**src/rtl/pc_gen.sv**
```systemverilog
// Fetch-side PC unit: PC register, next-PC select, return-address stack with stall.
// Optional target alignment check enabled by defining PC_ALIGN_CHECK_EN.
module pc_gen #(
  parameter logic [31:0] RESET_PC  = 32'h0000_3000,
  parameter int          RAS_DEPTH = 4,
  parameter int          RAS_PTR_W = 2,
  parameter logic [31:0] EXC_VEC   = 32'h0000_4180
) (
  input  logic        clk,
  input  logic        reset,
  input  logic        stall,
  input  logic [2:0]  npc_op,
  input  logic        branch_taken,
  input  logic [25:0] imm,
  input  logic [31:0] ra,
  output logic [31:0] pc,
  output logic [31:0] npc,
  output logic [31:0] link_addr,
  output logic        ras_empty,
  output logic        ras_full,
  output logic        ras_miss
`ifdef PC_ALIGN_CHECK_EN
  ,
  output logic        pc_misalign
`endif
);

  localparam logic [2:0] OP_BRANCH = 3'd1;
  localparam logic [2:0] OP_J      = 3'd2;
  localparam logic [2:0] OP_JAL    = 3'd3;
  localparam logic [2:0] OP_JR     = 3'd4;
  localparam logic [2:0] OP_JALR   = 3'd5;
  localparam logic [2:0] OP_RET    = 3'd6;
  localparam logic [RAS_PTR_W:0] DEPTH_C = (RAS_PTR_W+1)'(RAS_DEPTH);

  logic [31:0]          pc_q, pc_d;
  logic [RAS_PTR_W-1:0] ptr_q, ptr_d, top_idx;
  logic [RAS_PTR_W:0]   cnt_q, cnt_d;
  logic                 miss_q, miss_d;
  logic [31:0]          ras_q [RAS_DEPTH];

  logic [31:0]        pc_4, tgt, ras_top;
  logic signed [31:0] boff;
  logic               push, pop;

  assign pc_4      = pc_q + 32'd4;
  assign boff      = $signed({{14{imm[15]}}, imm[15:0], 2'b00});
  assign top_idx   = ptr_q - 1'b1;
  assign ras_top   = ras_q[top_idx];
  assign ras_empty = (cnt_q == '0);
  assign ras_full  = (cnt_q == DEPTH_C);

  assign pc        = pc_q;
  assign link_addr = pc_4;
  assign ras_miss  = miss_q;

  // Raw target selection; npc may be redirected by the alignment check below.
  always_comb begin
    tgt = pc_4;
    case (npc_op)
      OP_BRANCH:      if (branch_taken) tgt = pc_4 + $unsigned(boff);
      OP_J, OP_JAL:   tgt = {pc_q[31:28], imm, 2'b00};
      OP_JR, OP_JALR: tgt = ra;
      OP_RET:         tgt = ras_empty ? ra : ras_top;
      default:        tgt = pc_4;
    endcase
  end

`ifdef PC_ALIGN_CHECK_EN
  logic misalign, mis_q, mis_d;
  assign misalign    = (tgt[1:0] != 2'b00);
  assign npc         = misalign ? EXC_VEC : tgt;
  assign mis_d       = stall ? mis_q : misalign;
  assign pc_misalign = mis_q;

  always_ff @(posedge clk or negedge reset) begin
    if (!reset) mis_q <= 1'b0;
    else        mis_q <= mis_d;
  end
`else
  assign npc = tgt;
`endif

  // RAS bookkeeping: push/pop still happen when the target is redirected.
  always_comb begin
    push   = !stall && (npc_op == OP_JAL || npc_op == OP_JALR);
    pop    = !stall && (npc_op == OP_RET) && !ras_empty;
    pc_d   = stall ? pc_q : npc;
    miss_d = stall ? miss_q : ((npc_op == OP_RET) && ras_empty);
    ptr_d  = ptr_q;
    cnt_d  = cnt_q;
    if (push) begin
      ptr_d = ptr_q + 1'b1;
      if (!ras_full) cnt_d = cnt_q + 1'b1;
    end else if (pop) begin
      ptr_d = ptr_q - 1'b1;
      cnt_d = cnt_q - 1'b1;
    end
  end

  always_ff @(posedge clk or negedge reset) begin
    if (!reset) begin
      pc_q   <= RESET_PC;
      ptr_q  <= '0;
      cnt_q  <= '0;
      miss_q <= 1'b0;
    end else begin
      pc_q   <= pc_d;
      ptr_q  <= ptr_d;
      cnt_q  <= cnt_d;
      miss_q <= miss_d;
    end
  end

  // Circular storage: a push when full silently overwrites the oldest entry.
  always_ff @(posedge clk or negedge reset) begin
    if (!reset) begin
      for (int i = 0; i < RAS_DEPTH; i++) ras_q[i] <= '0;
    end else if (push) begin
      ras_q[ptr_q] <= pc_4;
    end
  end

endmodule

```
**config.mk**
```make
export PLATFORM = asap7
export DESIGN_NAME = pc_gen
export DESIGN_NICKNAME = d
export VERILOG_FILES = /design/src/rtl/pc_gen.sv
export SDC_FILE = /design/constraint.sdc
export NUM_CORES = 1
export LEC_CHECK = 0
export ABC_AREA = 1
export BUFFER_PORTS_ARGS = -buffer_cell BUFx2_ASAP7_75t_R
export CORE_UTILIZATION = 54
export CORNER = TC
export DETAILED_ROUTE_END_ITERATION = 8
export GPL_TIMING_DRIVEN = 0
export PLACE_DENSITY = 0.76
export SYNTH_ARGS = -nofsm -noshare
export SYNTH_HDL_FRONTEND = slang
export SYNTH_SLANG_ARGS = --single-unit
```
**constraint.sdc**
```tcl
# times in ps, capacitances in fF
create_clock -name clk -period 675 [get_ports clk]
set_input_delay 135 -clock clk [delete_from_list [all_inputs] [get_ports clk]]
set_output_delay 135 -clock clk [all_outputs]
set_load 5 [all_outputs]
```
* Yosys cells after proc, flatten, opt, wreduce, memory -nomap -nowiden *
Cells that the tools add are included.

storage, ports and cells
  register bits = 166
  bits in latches = 0
  bits in writable memories = 0
  memory bits (read-only) = 0
  bits of input ports = 65
  output and inout bits = 99
  word-level logic and storage cells = 54
  memories kept = 0

operators by class
  add/sub/neg operators = 6
  $mul = 0
  div/mod/pow operators = 0
  magnitude comparators = 3
  equality and inequality tests = 8
  shift operators = 0
  mux-type cells = 14
  bitwise gates (word level) = 2
  reduce and logical (&&, ||, !) cells = 13

operators with widths
  kind                                                        count
  2-to-1 mux 32 bit                                           5
  bitwise mux 128 bit                                         1
  one-hot mux 32 bit (4 select lines)                         1
  binary-select mux 32 bit (select 2 bit)                     1
  demux 32 bit (select 2 bit)                                 1
  adder 32 x 3 -> 32 bit, second input constant               1
  adder 32 bit                                                1
  equality test 3 bit, second input constant                  4
  2-to-1 mux 3 bit                                            3
  equality test 3 x 2 -> 1 bit, second input constant         2
  greater-or-equal comparator 3 bit, second input constant    2
  NOT 2 -> 3 bit                                              2
  logical AND 1 bit                                           5
  2-to-1 mux 2 bit                                            2
  OR reduction 2 bit                                          2
  adder 3 x 1 -> 3 bit, second input constant                 1
  equality test 3 x 1 -> 1 bit, second input constant         1
  logical NOT 3 bit                                           1
  less-than comparator 3 x 1 -> 1 bit, second input constant  1
  subtractor 3 x 1 -> 3 bit, second input constant            1
  adder 2 x 1 -> 2 bit, second input constant                 1
  logical NOT 1 bit                                           2
  != test 2 bit, second input constant                        1
  AND reduction 2 bit                                         1
  3 further kinds                                             3

* Depth between registers and ports, before layout *
Gate-level depths: netlist of the first run.

  word-level depth = 7
  mapped depth = 20
  mapped depth without buffers = 19

* Worst setup path after synthesis of the first run *
No wires, ideal clock.

  kind = register to output
  start point = register pc_q[2] (netlist: pc[2])
  end point = output port npc[28]
  data arrival time = 524.1 ps
  data required time = 540.0 ps
  slack = 15.9 ps
  stages on the path, launching flop included = 18
  path buffers = 1
  path through = DFFASRHQNx1 -> BUFx6f -> NOR2x2 -> NAND2x2 -> NOR2x2 -> NAND2x2 -> XOR2x2 -> XOR2x2 -> INVx3 -> NOR2x1 -> NAND2x1 -> NOR3x1 -> NAND2x1 -> NAND3x1 -> OR2x2 -> AOI21x1 -> OAI21x1 -> INVx1

between the ends
  longest elaborated chain between the ends = 4

ends and longest elaborated chain
  what                                 RTL line  text
  from (decl)                          36        logic [31:0] pc_q, pc_d;
  from (signal assigned)               108       pc_q <= pc_d;
  adder 32 x 3 -> 32 bit               46        assign pc_4 = pc_q + 32'd4;
  via link_addr[18]                    18        output logic [31:0] link_addr,
  adder 32 bit                         61        OP_BRANCH: if (branch_taken) tgt = pc_4 + $unsigned(boff);
  2-to-1 mux 32 bit                    61
  one-hot mux 32 bit (4 select lines)  60        case (npc_op)
  to (decl)                            17        output logic [31:0] npc,

The timed path passes the listed nets, and every way through them passes these cells.

* Worst setup path after layout of the first run *
  start point = register pc_q[2] (netlist: pc[2])
  end point = output port npc[31]

between the ends
  longest elaborated chain between the ends = 4

ends and longest elaborated chain
  what                                     RTL line
  adder 32 x 3 -> 32 bit (*)               46
  adder 32 bit                             61
  2-to-1 mux 32 bit                        61
  one-hot mux 32 bit (4 select lines) (*)  60

Mark *: on every way between the ends. The rest lies on a longest branch, timed or not.

==> metrics, run 1 <==
Sequential Power Share=31.5%; vias in the first global route=between 10,000 and 15,000; IO Port Bufs=around 160; Cell variety after synth=37; worst hold path class=in2async; most used cell, CP=NAND2x1; CP max FO=5; Max Fclk=roughly 1.4 GHz; crit path DAT=588 ps; Netlist Area Pre-Place=193 um2; Clock Path Buffers=2; GPL Wtd Cong=0.627; Max VDD drop=2870 uV; wire length on M3=2650 um; Fin Hold WS=49.8 ps; final setup margin=-47.9 ps; worst-path cell chain=BUFx6f -> NOR2x2 -> NAND2x2 -> BUFx6f -> NOR2x2 -> NAND3x2 -> NOR3x1 -> INVx1 -> NAND3x1 -> AOI21x1 -> NAND2x1 -> NOR2x1 -> NAND2x1 -> AND3x1 -> NAND2x1 -> AOI21x1 -> OAI21x1 -> INVx1 -> BUFx3; period utilization=107%; Synth Register Bits=166; type of origin of the critical path=flop; CP top delay family=simple AND/OR/NAND/NOR gates; top routing layer used=M7; share of cells above drive strength 1=31.2%; TritonCTS clock tree=done; status=complete, but fails checks; Synth Flop Type=DFFASRHQNx1; Initial Util=55.0%; CTS Buf Count=17; clk slew on worst S/H paths=20 ps; Chip Height=20.9 um; CP endpoint kind=output pin; final number of max-transition violations=0; Vias/cell=7.30; cell-internal power=0.00107 W; final WL=5370 um; required time of the critical path=540 ps; most frequent cells in the layout=293 x INVx1, 244 x NOR2x1, 221 x BUFx2, 204 x AO21x1; Slowest-stage cell, CP=DFFASRHQNx1; Ports=164; reg-to-reg critical path startpoint=pc[2]; syn_area_per_cell=0.118 um2; WP buf/inv=5; CTS H-Tree Depth=4; sequential area share after synthesis=between 30% and 40%; FFs w/ async S/R, synth=100%; failing checks=negative setup slack; n_diodes=0; clock period minus worst slack=723 ps; wl on M2=1690 um; Synth-to-Final Area Change=23.4%; largest stage delay on the critical path=67 ps; CTS Root Cell=BUFx4; pin count of the biggest net entering global routing=65; DR vias=~16,000; Initial DRC Count=371; row count=69; clk sinks=166; first-pass GRT wire length=7880 um; Sw Share=42.2%; crit path launch=pc[2]; total global-route track usage=between 10 and 15%; RSZ-0062 raised after global routing=yes; latest clock arrival within the worst-skew pair=89 ps; maximum capacitance violations=0; Switch Pwr=~0.00078 W; Slew headroom=approximately three fifths; final setup violation count=22; clock skew=roughly 6.6 ps; Fill cells=1,809; DRT Pass-1 Iters=4; Tightest Pin Transition=123 ps; utilization after layout=67.8%; clock power share=between 10% and 20%; crit path kind=reg2out; CTS Hold Buffers Added=0; Routed wire per std cell=2.40 um; P_leak=167 nW; Core Area=351 um2; final hold vios=0; grt total ovfl=0; combinational fraction of design power=54.6%; ANT nets after route=0; Total Die Area=437 um2; detailed placement HPWL=between 3000 and 4000 um; M4 wire length=811 um; Cells after Synth=1,632; Final Net Count=2,152; Die Wd=20.9 um; commonest non-fill, non-tap cell in the layout=INVx1; Power Density=7780 nW/um2; Yosys warnings=1; # DRC=0
==> cell families (layout without fill, tap and decap cells) <==
kind of cell    count (synthesis)  count (layout)  share of synthesized area, %
compound gates                507             507                          28.3
simple gates                  496             496                          23.6
buf+inv                       403             704                          10.5
flops                         166             166                          32.6
xor+xnor                       55              55                          4.58
fa+ha+maj                       4               4                         0.348
other cells                     1             166                        0.0227
==> synthesized netlist by cell type, drive strengths merged, types with 47 or more instances <==
| cell | number | area share [%] |
|---|---|---|
| BUF | 88 | 3.4 |
| AOI21 | 83 | 5.0 |
| INV | 315 | 7.2 |
| AO22 | 64 | 4.4 |
| NOR2 | 271 | 12 |
| OA21 | 52 | 2.7 |
| XOR2 | 50 | 4.2 |
| AND2 | 47 | 2.1 |
| OAI21 | 59 | 3.6 |
| DFFASRHQN | 166 | 33 |
| NAND2 | 116 | 5.4 |
| AO21 | 205 | 9.3 |
==> final timing paths <==
| check | end | slack, ps | depth (start not counted) |
|---|---|---|---|
| setup / recovery | npc[31] | -48 | 19 |
| hold / removal | pc[24] | 50 | 1 |
| setup reg to reg | pc[31] | 159 | 19 |
| hold reg to reg | ptr_q[1] | 70 | 1 |
| max in group asynchronous | ras_q[37] | 451 | 3 |
| min in group clk | ptr_q[1] | 70 | 1 |
==> routing by layer <==
| layer | track usage, % | vias up |
|---|---|---|
| M1 | - | 5926 |
| M2 | 33.0 | 8817 |
| M3 | 30.2 | 1377 |
| M4 | 3.91 | 187 |
| M5 | 3.83 | 10 |
| M6 | 0 | 2 |
| M7 | 0 | - |
==> worst register-to-register path: cells and delay by family (launching register included) <==
kind / cells / stage delay [ps]
buffers and inverters: 4 / 106
AOI/OAI and AO/OA: 4 / 56
DFF: 1 / 67
and+or+nand+nor: 11 / 265
==> timing repair <==
item,CTS,global route
hold endpoints to repair,0,0
setup buffers,87,20
cloned,0,0
setup endpoints to repair,25,24
pin swaps,124,92
resized for setup,102,29
==> area by class of cell <==
class	instances	area, um2	share of cell area, %
buffer	87	6.52	2.74
multi-input combinational	1062	114	47.9
clock inverter	10	1.66	0.698
inverter	315	14.2	5.97
tie	166	7.26	3.05
timing repair buffer	270	23.3	9.77
sequential	166	62.9	26.4
clock buffer	22	4.10	1.72
tap	138	4.02	1.69
==> state kept, by name, summed over array words and instances, names as in the netlist <==
register  count
ras_q       128
cnt_q         3
pc           32
ptr_q         2
ras_miss      1
==> through the flow <==
stage	instances	TNS [ps]	power, W	cell area (um2)	setup slack (ps)
final	2236	-722	0.00185	238	-47.9
after global routing	2236	-1138	0.00191	238	-64.8
after CTS	2216	-499	0.00183	235	-39.2
after detailed placement	2098	-13.9	0.00150	217	-13.9
after global placement	2096	-7.97	0.00149	216	-7.97
after floorplan	1797	0	0.00134	200	15.9
==> power by group through the flow <==
stage / clock network, W / registers, W / logic, W
final: 0.000258 / 0.000583 / 0.00101
after global routing: 0.000267 / 0.000590 / 0.00105
after CTS: 0.000258 / 0.000582 / 0.000987
after detailed placement: 0 / 0.000591 / 0.000911
after global placement: 0 / 0.000591 / 0.000901
after floorplan: 0 / 0.000579 / 0.000758
Note: power is estimated with default switching activity, not from simulation.
==> run 2: changes to the inputs <==
--- a/config.mk
+++ b/config.mk
@@ -12,6 +12,7 @@
 export DETAILED_ROUTE_END_ITERATION = 8
 export GPL_TIMING_DRIVEN = 0
 export PLACE_DENSITY = 0.76
+export RECOVER_POWER = 25
 export SYNTH_ARGS = -nofsm -noshare
 export SYNTH_HDL_FRONTEND = slang
 export SYNTH_SLANG_ARGS = --single-unit
==> metrics, run 2 (synthesis results as in run 1) <==
CP max FO=5 (unchanged); TritonCTS clock tree=done; largest stage delay on the critical path=67 ps (about the same); area of the multi-input gates=114 um2 (unchanged); Non-Filler Instances=2,236 (unchanged); Power Density=7800 nW/um2 (+0.15%); final hold vios=0 (unchanged); ANT nets after route=0 (unchanged); required time of the critical path=540 ps (about the same); status=complete, but fails checks; final setup violation count=22 (unchanged); FF+latch area=62.9 um2 (unchanged); vias in the first global route=14,558 (unchanged); Pwr Total=0.00185 W (about the same); Chip Height=20.9 um (unchanged); DP Cell Count=2,098 (unchanged); clk sinks=166 (unchanged); Core Area=351 um2 (unchanged); Ports=164 (unchanged); DR vias=16,358 (+0.24%); Final Net Count=2,152 (unchanged); DRT Pass-1 Iters=4 (unchanged); dpl ws=-13.9 ps (unchanged); first-pass GRT wire length=7880 um (unchanged); total global-route track usage=14.5% (unchanged); RSZ-0062 raised after global routing=yes; maximum capacitance violations=0 (unchanged); Tightest Pin Transition=303 ps (+179 ps); Largest Register=ras_q; n_diodes=0 (unchanged); final WL=5370 um (about the same); Slew headroom=5.42% (-56 points); latest clock arrival within the worst-skew pair=89 ps (about the same); worst-path cell chain=BUFx6f -> NOR2x2 -> NAND2x2 -> BUFx6f -> NOR2x2 -> NAND3x2 -> NOR3x1 -> INVx1 -> NAND3x1 -> AOI21x1 -> NAND2x1 -> NOR2x1 -> NAND2x1 -> AND3x1 -> NAND2x1 -> AOI21x1 -> OAI21x1 -> INVx1 -> BUFx3; Synth-to-Final Area Change=23.2%; Max Fclk=1.39 GHz (+0.40%); clock period minus worst slack=720 ps (-2.85 ps); Initial Util=55.0% (unchanged); WP buf/inv=5 (unchanged); commonest non-fill, non-tap cell in the layout=INVx1; Placed Instance Area=217 um2 (unchanged); worst hold path class=reg2reg; Vias/cell=7.32 (+0.24%); CTS Buf Count=17 (unchanged); type of origin of the critical path=flop; Fin Hold WS=70.1 ps (+20.3 ps); Fill cells=1,813 (+0.22%); Total Die Area=437 um2 (unchanged); clock skew=6.62 ps (-0.00559 ps); grt total ovfl=0 (unchanged); CP top delay family=simple AND/OR/NAND/NOR gates; period utilization=107% (-0.42 points); clk slew on worst S/H paths=18 ps (-2 ps); Die Wd=20.9 um (unchanged); Clock Path Buffers=2 (unchanged); Initial DRC Count=354 (-4.6%); Max VDD drop=2860 uV (-0.24%); final setup margin=-45.1 ps (+2.85 ps); failing checks=negative setup slack; row count=69 (unchanged); crit path kind=reg2out; Largest register FFs=128 (unchanged); CTS Root Cell=BUFx4; # DRC=0 (unchanged); most frequent cells in the layout=293 x INVx1, 244 x NOR2x1, 223 x BUFx2, 204 x AO21x1; CP endpoint kind=output pin; final non-filler cell area=238 um2 (-0.17%); CTS H-Tree Depth=4 (unchanged); pin count of the biggest net entering global routing=65 (unchanged); IO Port Bufs=161 (unchanged); Slowest-stage cell, CP=DFFASRHQNx1; final number of max-transition violations=0 (unchanged); P_leak=166 nW (-0.44%); share of cells above drive strength 1=31.2% (unchanged); crit path DAT=585 ps (-3 ps); GPL Wtd Cong=0.627 (unchanged); detailed placement HPWL=3970 um (unchanged); Routed wire per std cell=2.40 um (about the same); most used cell, CP=NAND2x1
## run 2: cell types whose count changed in the layout (fill, tap and decap cells not counted)
cell    delta
BUFx24     -1
BUFx5      -1
BUFx2      +2
## run 2: final timing paths
check	start	end	slack [ps]	cells after the start
worst max-delay path	pc[2]	npc[31]	-45	19
worst min-delay path	ptr_q[1]	ptr_q[1]	70	1
worst min register to register	ptr_q[1]	ptr_q[1]	70	1
min in group asynchronous	reset	pc[24]	73	1
worst max register to register	pc[2]	pc[22]	161	20
max in group asynchronous	reset	ras_q[3]	284	3
## run 2: through the flow
stage | TNS (ps) | util (%)
after floorplan | 0 | -
after global placement | -7.97 | 61.5
after detailed placement | -13.9 | 61.8
after CTS | -499 | 66.9
after global routing | -1138 | 67.7
final | -721 | 67.7
## run 2: final cells by class
class,instances,area share (%)
timing repair buffer,270,9.62
inverter,315,5.98
tap,138,1.69
buffer,87,2.74
clock buffer,22,1.72
clock inverter,10,0.699
sequential,166,26.5
multi-input combinational,1062,48.0
tie,166,3.05
## run 2: metal layers
metal	GRT usage, %	share of wire [%]	wire (um)	vias up
M1	-	-	-	5927
M2	33.0	32	1710	8866
M3	30.2	49	2650	1381
M4	3.91	15	803	180
M5	3.83	3.7	199	4
M6	0	0.019	1	0
M7	0	0	0	-
## run 2: repair_timing
action / in CTS / in global routing
setup endpoints to repair: 25 / 24
pin swaps: 124 / 92
setup buffers: 87 / 20
gates resized for setup: 102 / 29
hold buffers: 0 / 0
## run 2: power breakdown
group | switching [W] | internal [W] | leakage (nW)
Sequential | 0.000105 | 0.000478 | 29.4
Clock | 0.000125 | 0.000133 | 7.30
Combinational | 0.000552 | 0.000459 | 130
## run 2: worst reg2reg max path: cells and delay by family, from the launching register on
family / cells / stage delay, ps
AND/OR/NAND/NOR: 10 / 210
buffers and inverters: 5 / 97
XOR/XNOR: 2 / 73
flip-flops: 1 / 65
AO/OA/AOI/OAI: 3 / 49
==> run 3: changes to the inputs <==
--- a/config.mk
+++ b/config.mk
@@ -7,6 +7,7 @@
 export LEC_CHECK = 0
 export ABC_AREA = 1
 export BUFFER_PORTS_ARGS = -buffer_cell BUFx2_ASAP7_75t_R
+export CORE_ASPECT_RATIO = 0.5
 export CORE_UTILIZATION = 54
 export CORNER = TC
 export DETAILED_ROUTE_END_ITERATION = 8
==> metrics, run 3 (synthesis results as in run 1) <==
required time of the critical path=540 ps (about the same); CTS H-Tree Depth=4 (unchanged); IO Port Bufs=161 (unchanged); WP buf/inv=4 (-1); clock period minus worst slack=726 ps (+5.45 ps); worst hold path class=reg2reg; Fill cells=1,927 (+6.3%); final setup violation count=23 (+4.5%); area of the multi-input gates=113 um2 (-0.66%); wire length on M3=2400 um (-9.4%); final hold vios=0 (unchanged); Non-Filler Instances=2,205 (-1.4%); row count=49 (-29%); Max VDD drop=3200 uV (+12%); CP Capture Point=npc[31]; CP max FO=6 (+1); CTS Hold Buffers Added=0 (unchanged); RSZ-0062 raised after global routing=yes; R2R Setup Slk=145 ps (-16 ps); largest stage delay on the critical path=59 ps (-8 ps); Largest Register=ras_q; Routed wire per std cell=2.46 um (+2.4%); first-pass GRT wire length=7960 um (+1.0%); n_diodes=0 (unchanged); clk sinks=166 (unchanged); # DRC=0 (unchanged); failing checks=max-slew violations, negative setup slack; CP top delay family=simple AND/OR/NAND/NOR gates; commonest non-fill, non-tap cell in the layout=INVx1; status=complete, but fails checks; ANT nets after route=0 (unchanged); clk slew on worst S/H paths=16 ps (-2 ps); worst reg2reg path endpoint=pc[24]; CTS Buf Count=17 (unchanged); CTS Root Cell=BUFx8; latest clock arrival within the worst-skew pair=90 ps (about the same); DRT Pass-1 Iters=6 (+2); Total Die Area=442 um2 (+1.1%); M4 wire length=1040 um (+29%); final number of max-transition violations=75 (+75); DP Cell Count=2,083 (-0.71%); Core Area=353 um2 (+0.52%); Largest register FFs=128 (unchanged); Max Fclk=1.38 GHz (-0.75%); crit path DAT=591 ps (+5 ps); P_leak=165 nW (-0.93%); Fin Hold WS=69.5 ps (-0.566 ps); maximum capacitance violations=0 (unchanged); detailed placement HPWL=4020 um (+1.3%); final setup margin=-50.5 ps (-5.45 ps); Initial Util=54.7% (-0.28 points); total global-route track usage=14.7% (+0.21 points); Slew headroom=-18.4% (-24 points); crit path launch=pc[3]; grt total ovfl=0 (unchanged); cell count along the critical path=19 (unchanged); GPL Wtd Cong=0.637 (+1.6%); Vias/cell=7.41 (+1.2%); Power Density=8150 nW/um2 (+4.5%); most frequent cells in the layout=297 x INVx1, 249 x NOR2x1, 226 x BUFx2, 204 x AO21x1; wl on M2=1780 um (+4.5%); reg-to-reg critical path startpoint=pc[3]; worst-path cell chain=BUFx3 -> NOR2x2 -> NAND2x2 -> NOR2x2 -> BUFx3 -> AOI21x1 -> NOR2x2 -> XOR2x2 -> NAND2x2 -> NOR2x1 -> AOI21x1 -> NOR2x1 -> NAND2x1 -> AND3x1 -> NAND2x1 -> AOI21x1 -> OAI21x1 -> INVx1 -> BUFx3; FF-to-FF path depth=19 (-5.0%); Clock Path Buffers=2 (unchanged); DR vias=16,329 (-0.18%); final WL=5420 um (+0.99%); TritonCTS clock tree=done; clock skew=17.4 ps (+10.8 ps); vias in the first global route=14,354 (-1.4%); crit path kind=reg2out; Tightest Pin Transition=379 ps (+76.2 ps); Synth-to-Final Area Change=22.8%; type of origin of the critical path=flop; FF+latch area=62.9 um2 (unchanged); Initial DRC Count=342 (-3.4%); Final Net Count=2,136 (-0.74%); Ports=164 (unchanged); share of cells above drive strength 1=30.0% (-1.2 points); period utilization=107% (+0.81 points); Slowest-stage cell, CP=DFFASRHQNx1; CP endpoint kind=output pin; Die Wd=28.7 um (+37%); pin count of the biggest net entering global routing=75 (+15%); Chip Height=15.4 um (-26%)
-- run 3: per-layer routing --
layer | up-vias | global-route usage (%) | share of wire, %
M1 | 5897 | - | -
M2 | 8710 | 35.9 | 33
M7 | - | 0 | 0
M4 | 200 | 5.96 | 19
M6 | 0 | 0 | 0
M5 | 2 | 3.32 | 3.6
M3 | 1520 | 27.2 | 44
-- run 3: report_power, final --
group          internal [W]  switching (W)  total (W)
logic              0.000450       0.000551    0.00100
clock network      0.000191       0.000155   0.000346
registers          0.000479       0.000104   0.000584
total               0.00112       0.000810    0.00193
-- run 3: final cells by class --
cell class | instances | share of cell area, %
multi-input cells | 1063 | 47.8
flip-flops and latches | 166 | 26.6
repair buffers | 253 | 8.72
inverters | 315 | 5.96
tie cells | 166 | 3.06
plain buffers | 87 | 2.71
clock buffers | 18 | 2.33
well taps | 123 | 1.51
clock inverters | 14 | 1.31
-- run 3: worst min path at each step --
stage / from / endpoint / slack, ps / cells past startpoint
final: ptr_q[1] / ptr_q[1] / 70 / 1
after global routing: ptr_q[1] / ptr_q[1] / 72 / 1
after CTS: reset / pc[10] / 59 / 1
after detailed placement: ptr_q[1] / ptr_q[1] / 70 / 1
after global placement: ptr_q[1] / ptr_q[1] / 70 / 1
after floorplan: ptr_q[1] / ptr_q[1] / 67 / 1
-- run 3: worst reg2reg max path, stage by stage (launching register included) --
cell and delay, ps:
DFFASRHQNx1 59, BUFx3 23, NOR2x2 14, NAND2x2 36, NOR2x2 44, BUFx3 30
AOI21x1 17, NOR2x2 20, XOR2x2 46, NAND2x1 18, NAND2x1 17, OAI21x1 20
OA21x2 32, OAI21x1 18, AOI21x1 13, AOI21x1 17, OAI22x1 21, BUFx3 25
BUFx3 17, AOI21x1 11
-- run 3: repair_timing --
item	CTS	global route
hold endpoints to repair	0	0
endpoints found under the setup margin	23	23
gates resized for setup	95	14
cloned	1	0
pin swaps	102	61
setup buffers	79	12
-- run 3: through the flow --
stage	instance area [um2]	worst slack (ps)	utilization (%)	setup TNS (ps)	power [W]
2_1_floorplan	200	15.9	-	0	0.00134
3_3_place_gp	216	-18.3	61.1	-32.0	0.00150
3_5_place_dp	216	-20.3	61.3	-39.8	0.00150
4_1_cts	236	-39.1	66.9	-467	0.00191
5_1_grt	237	-64.7	67.1	-1171	0.00199
6_report	237	-50.5	67.1	-793	0.00193
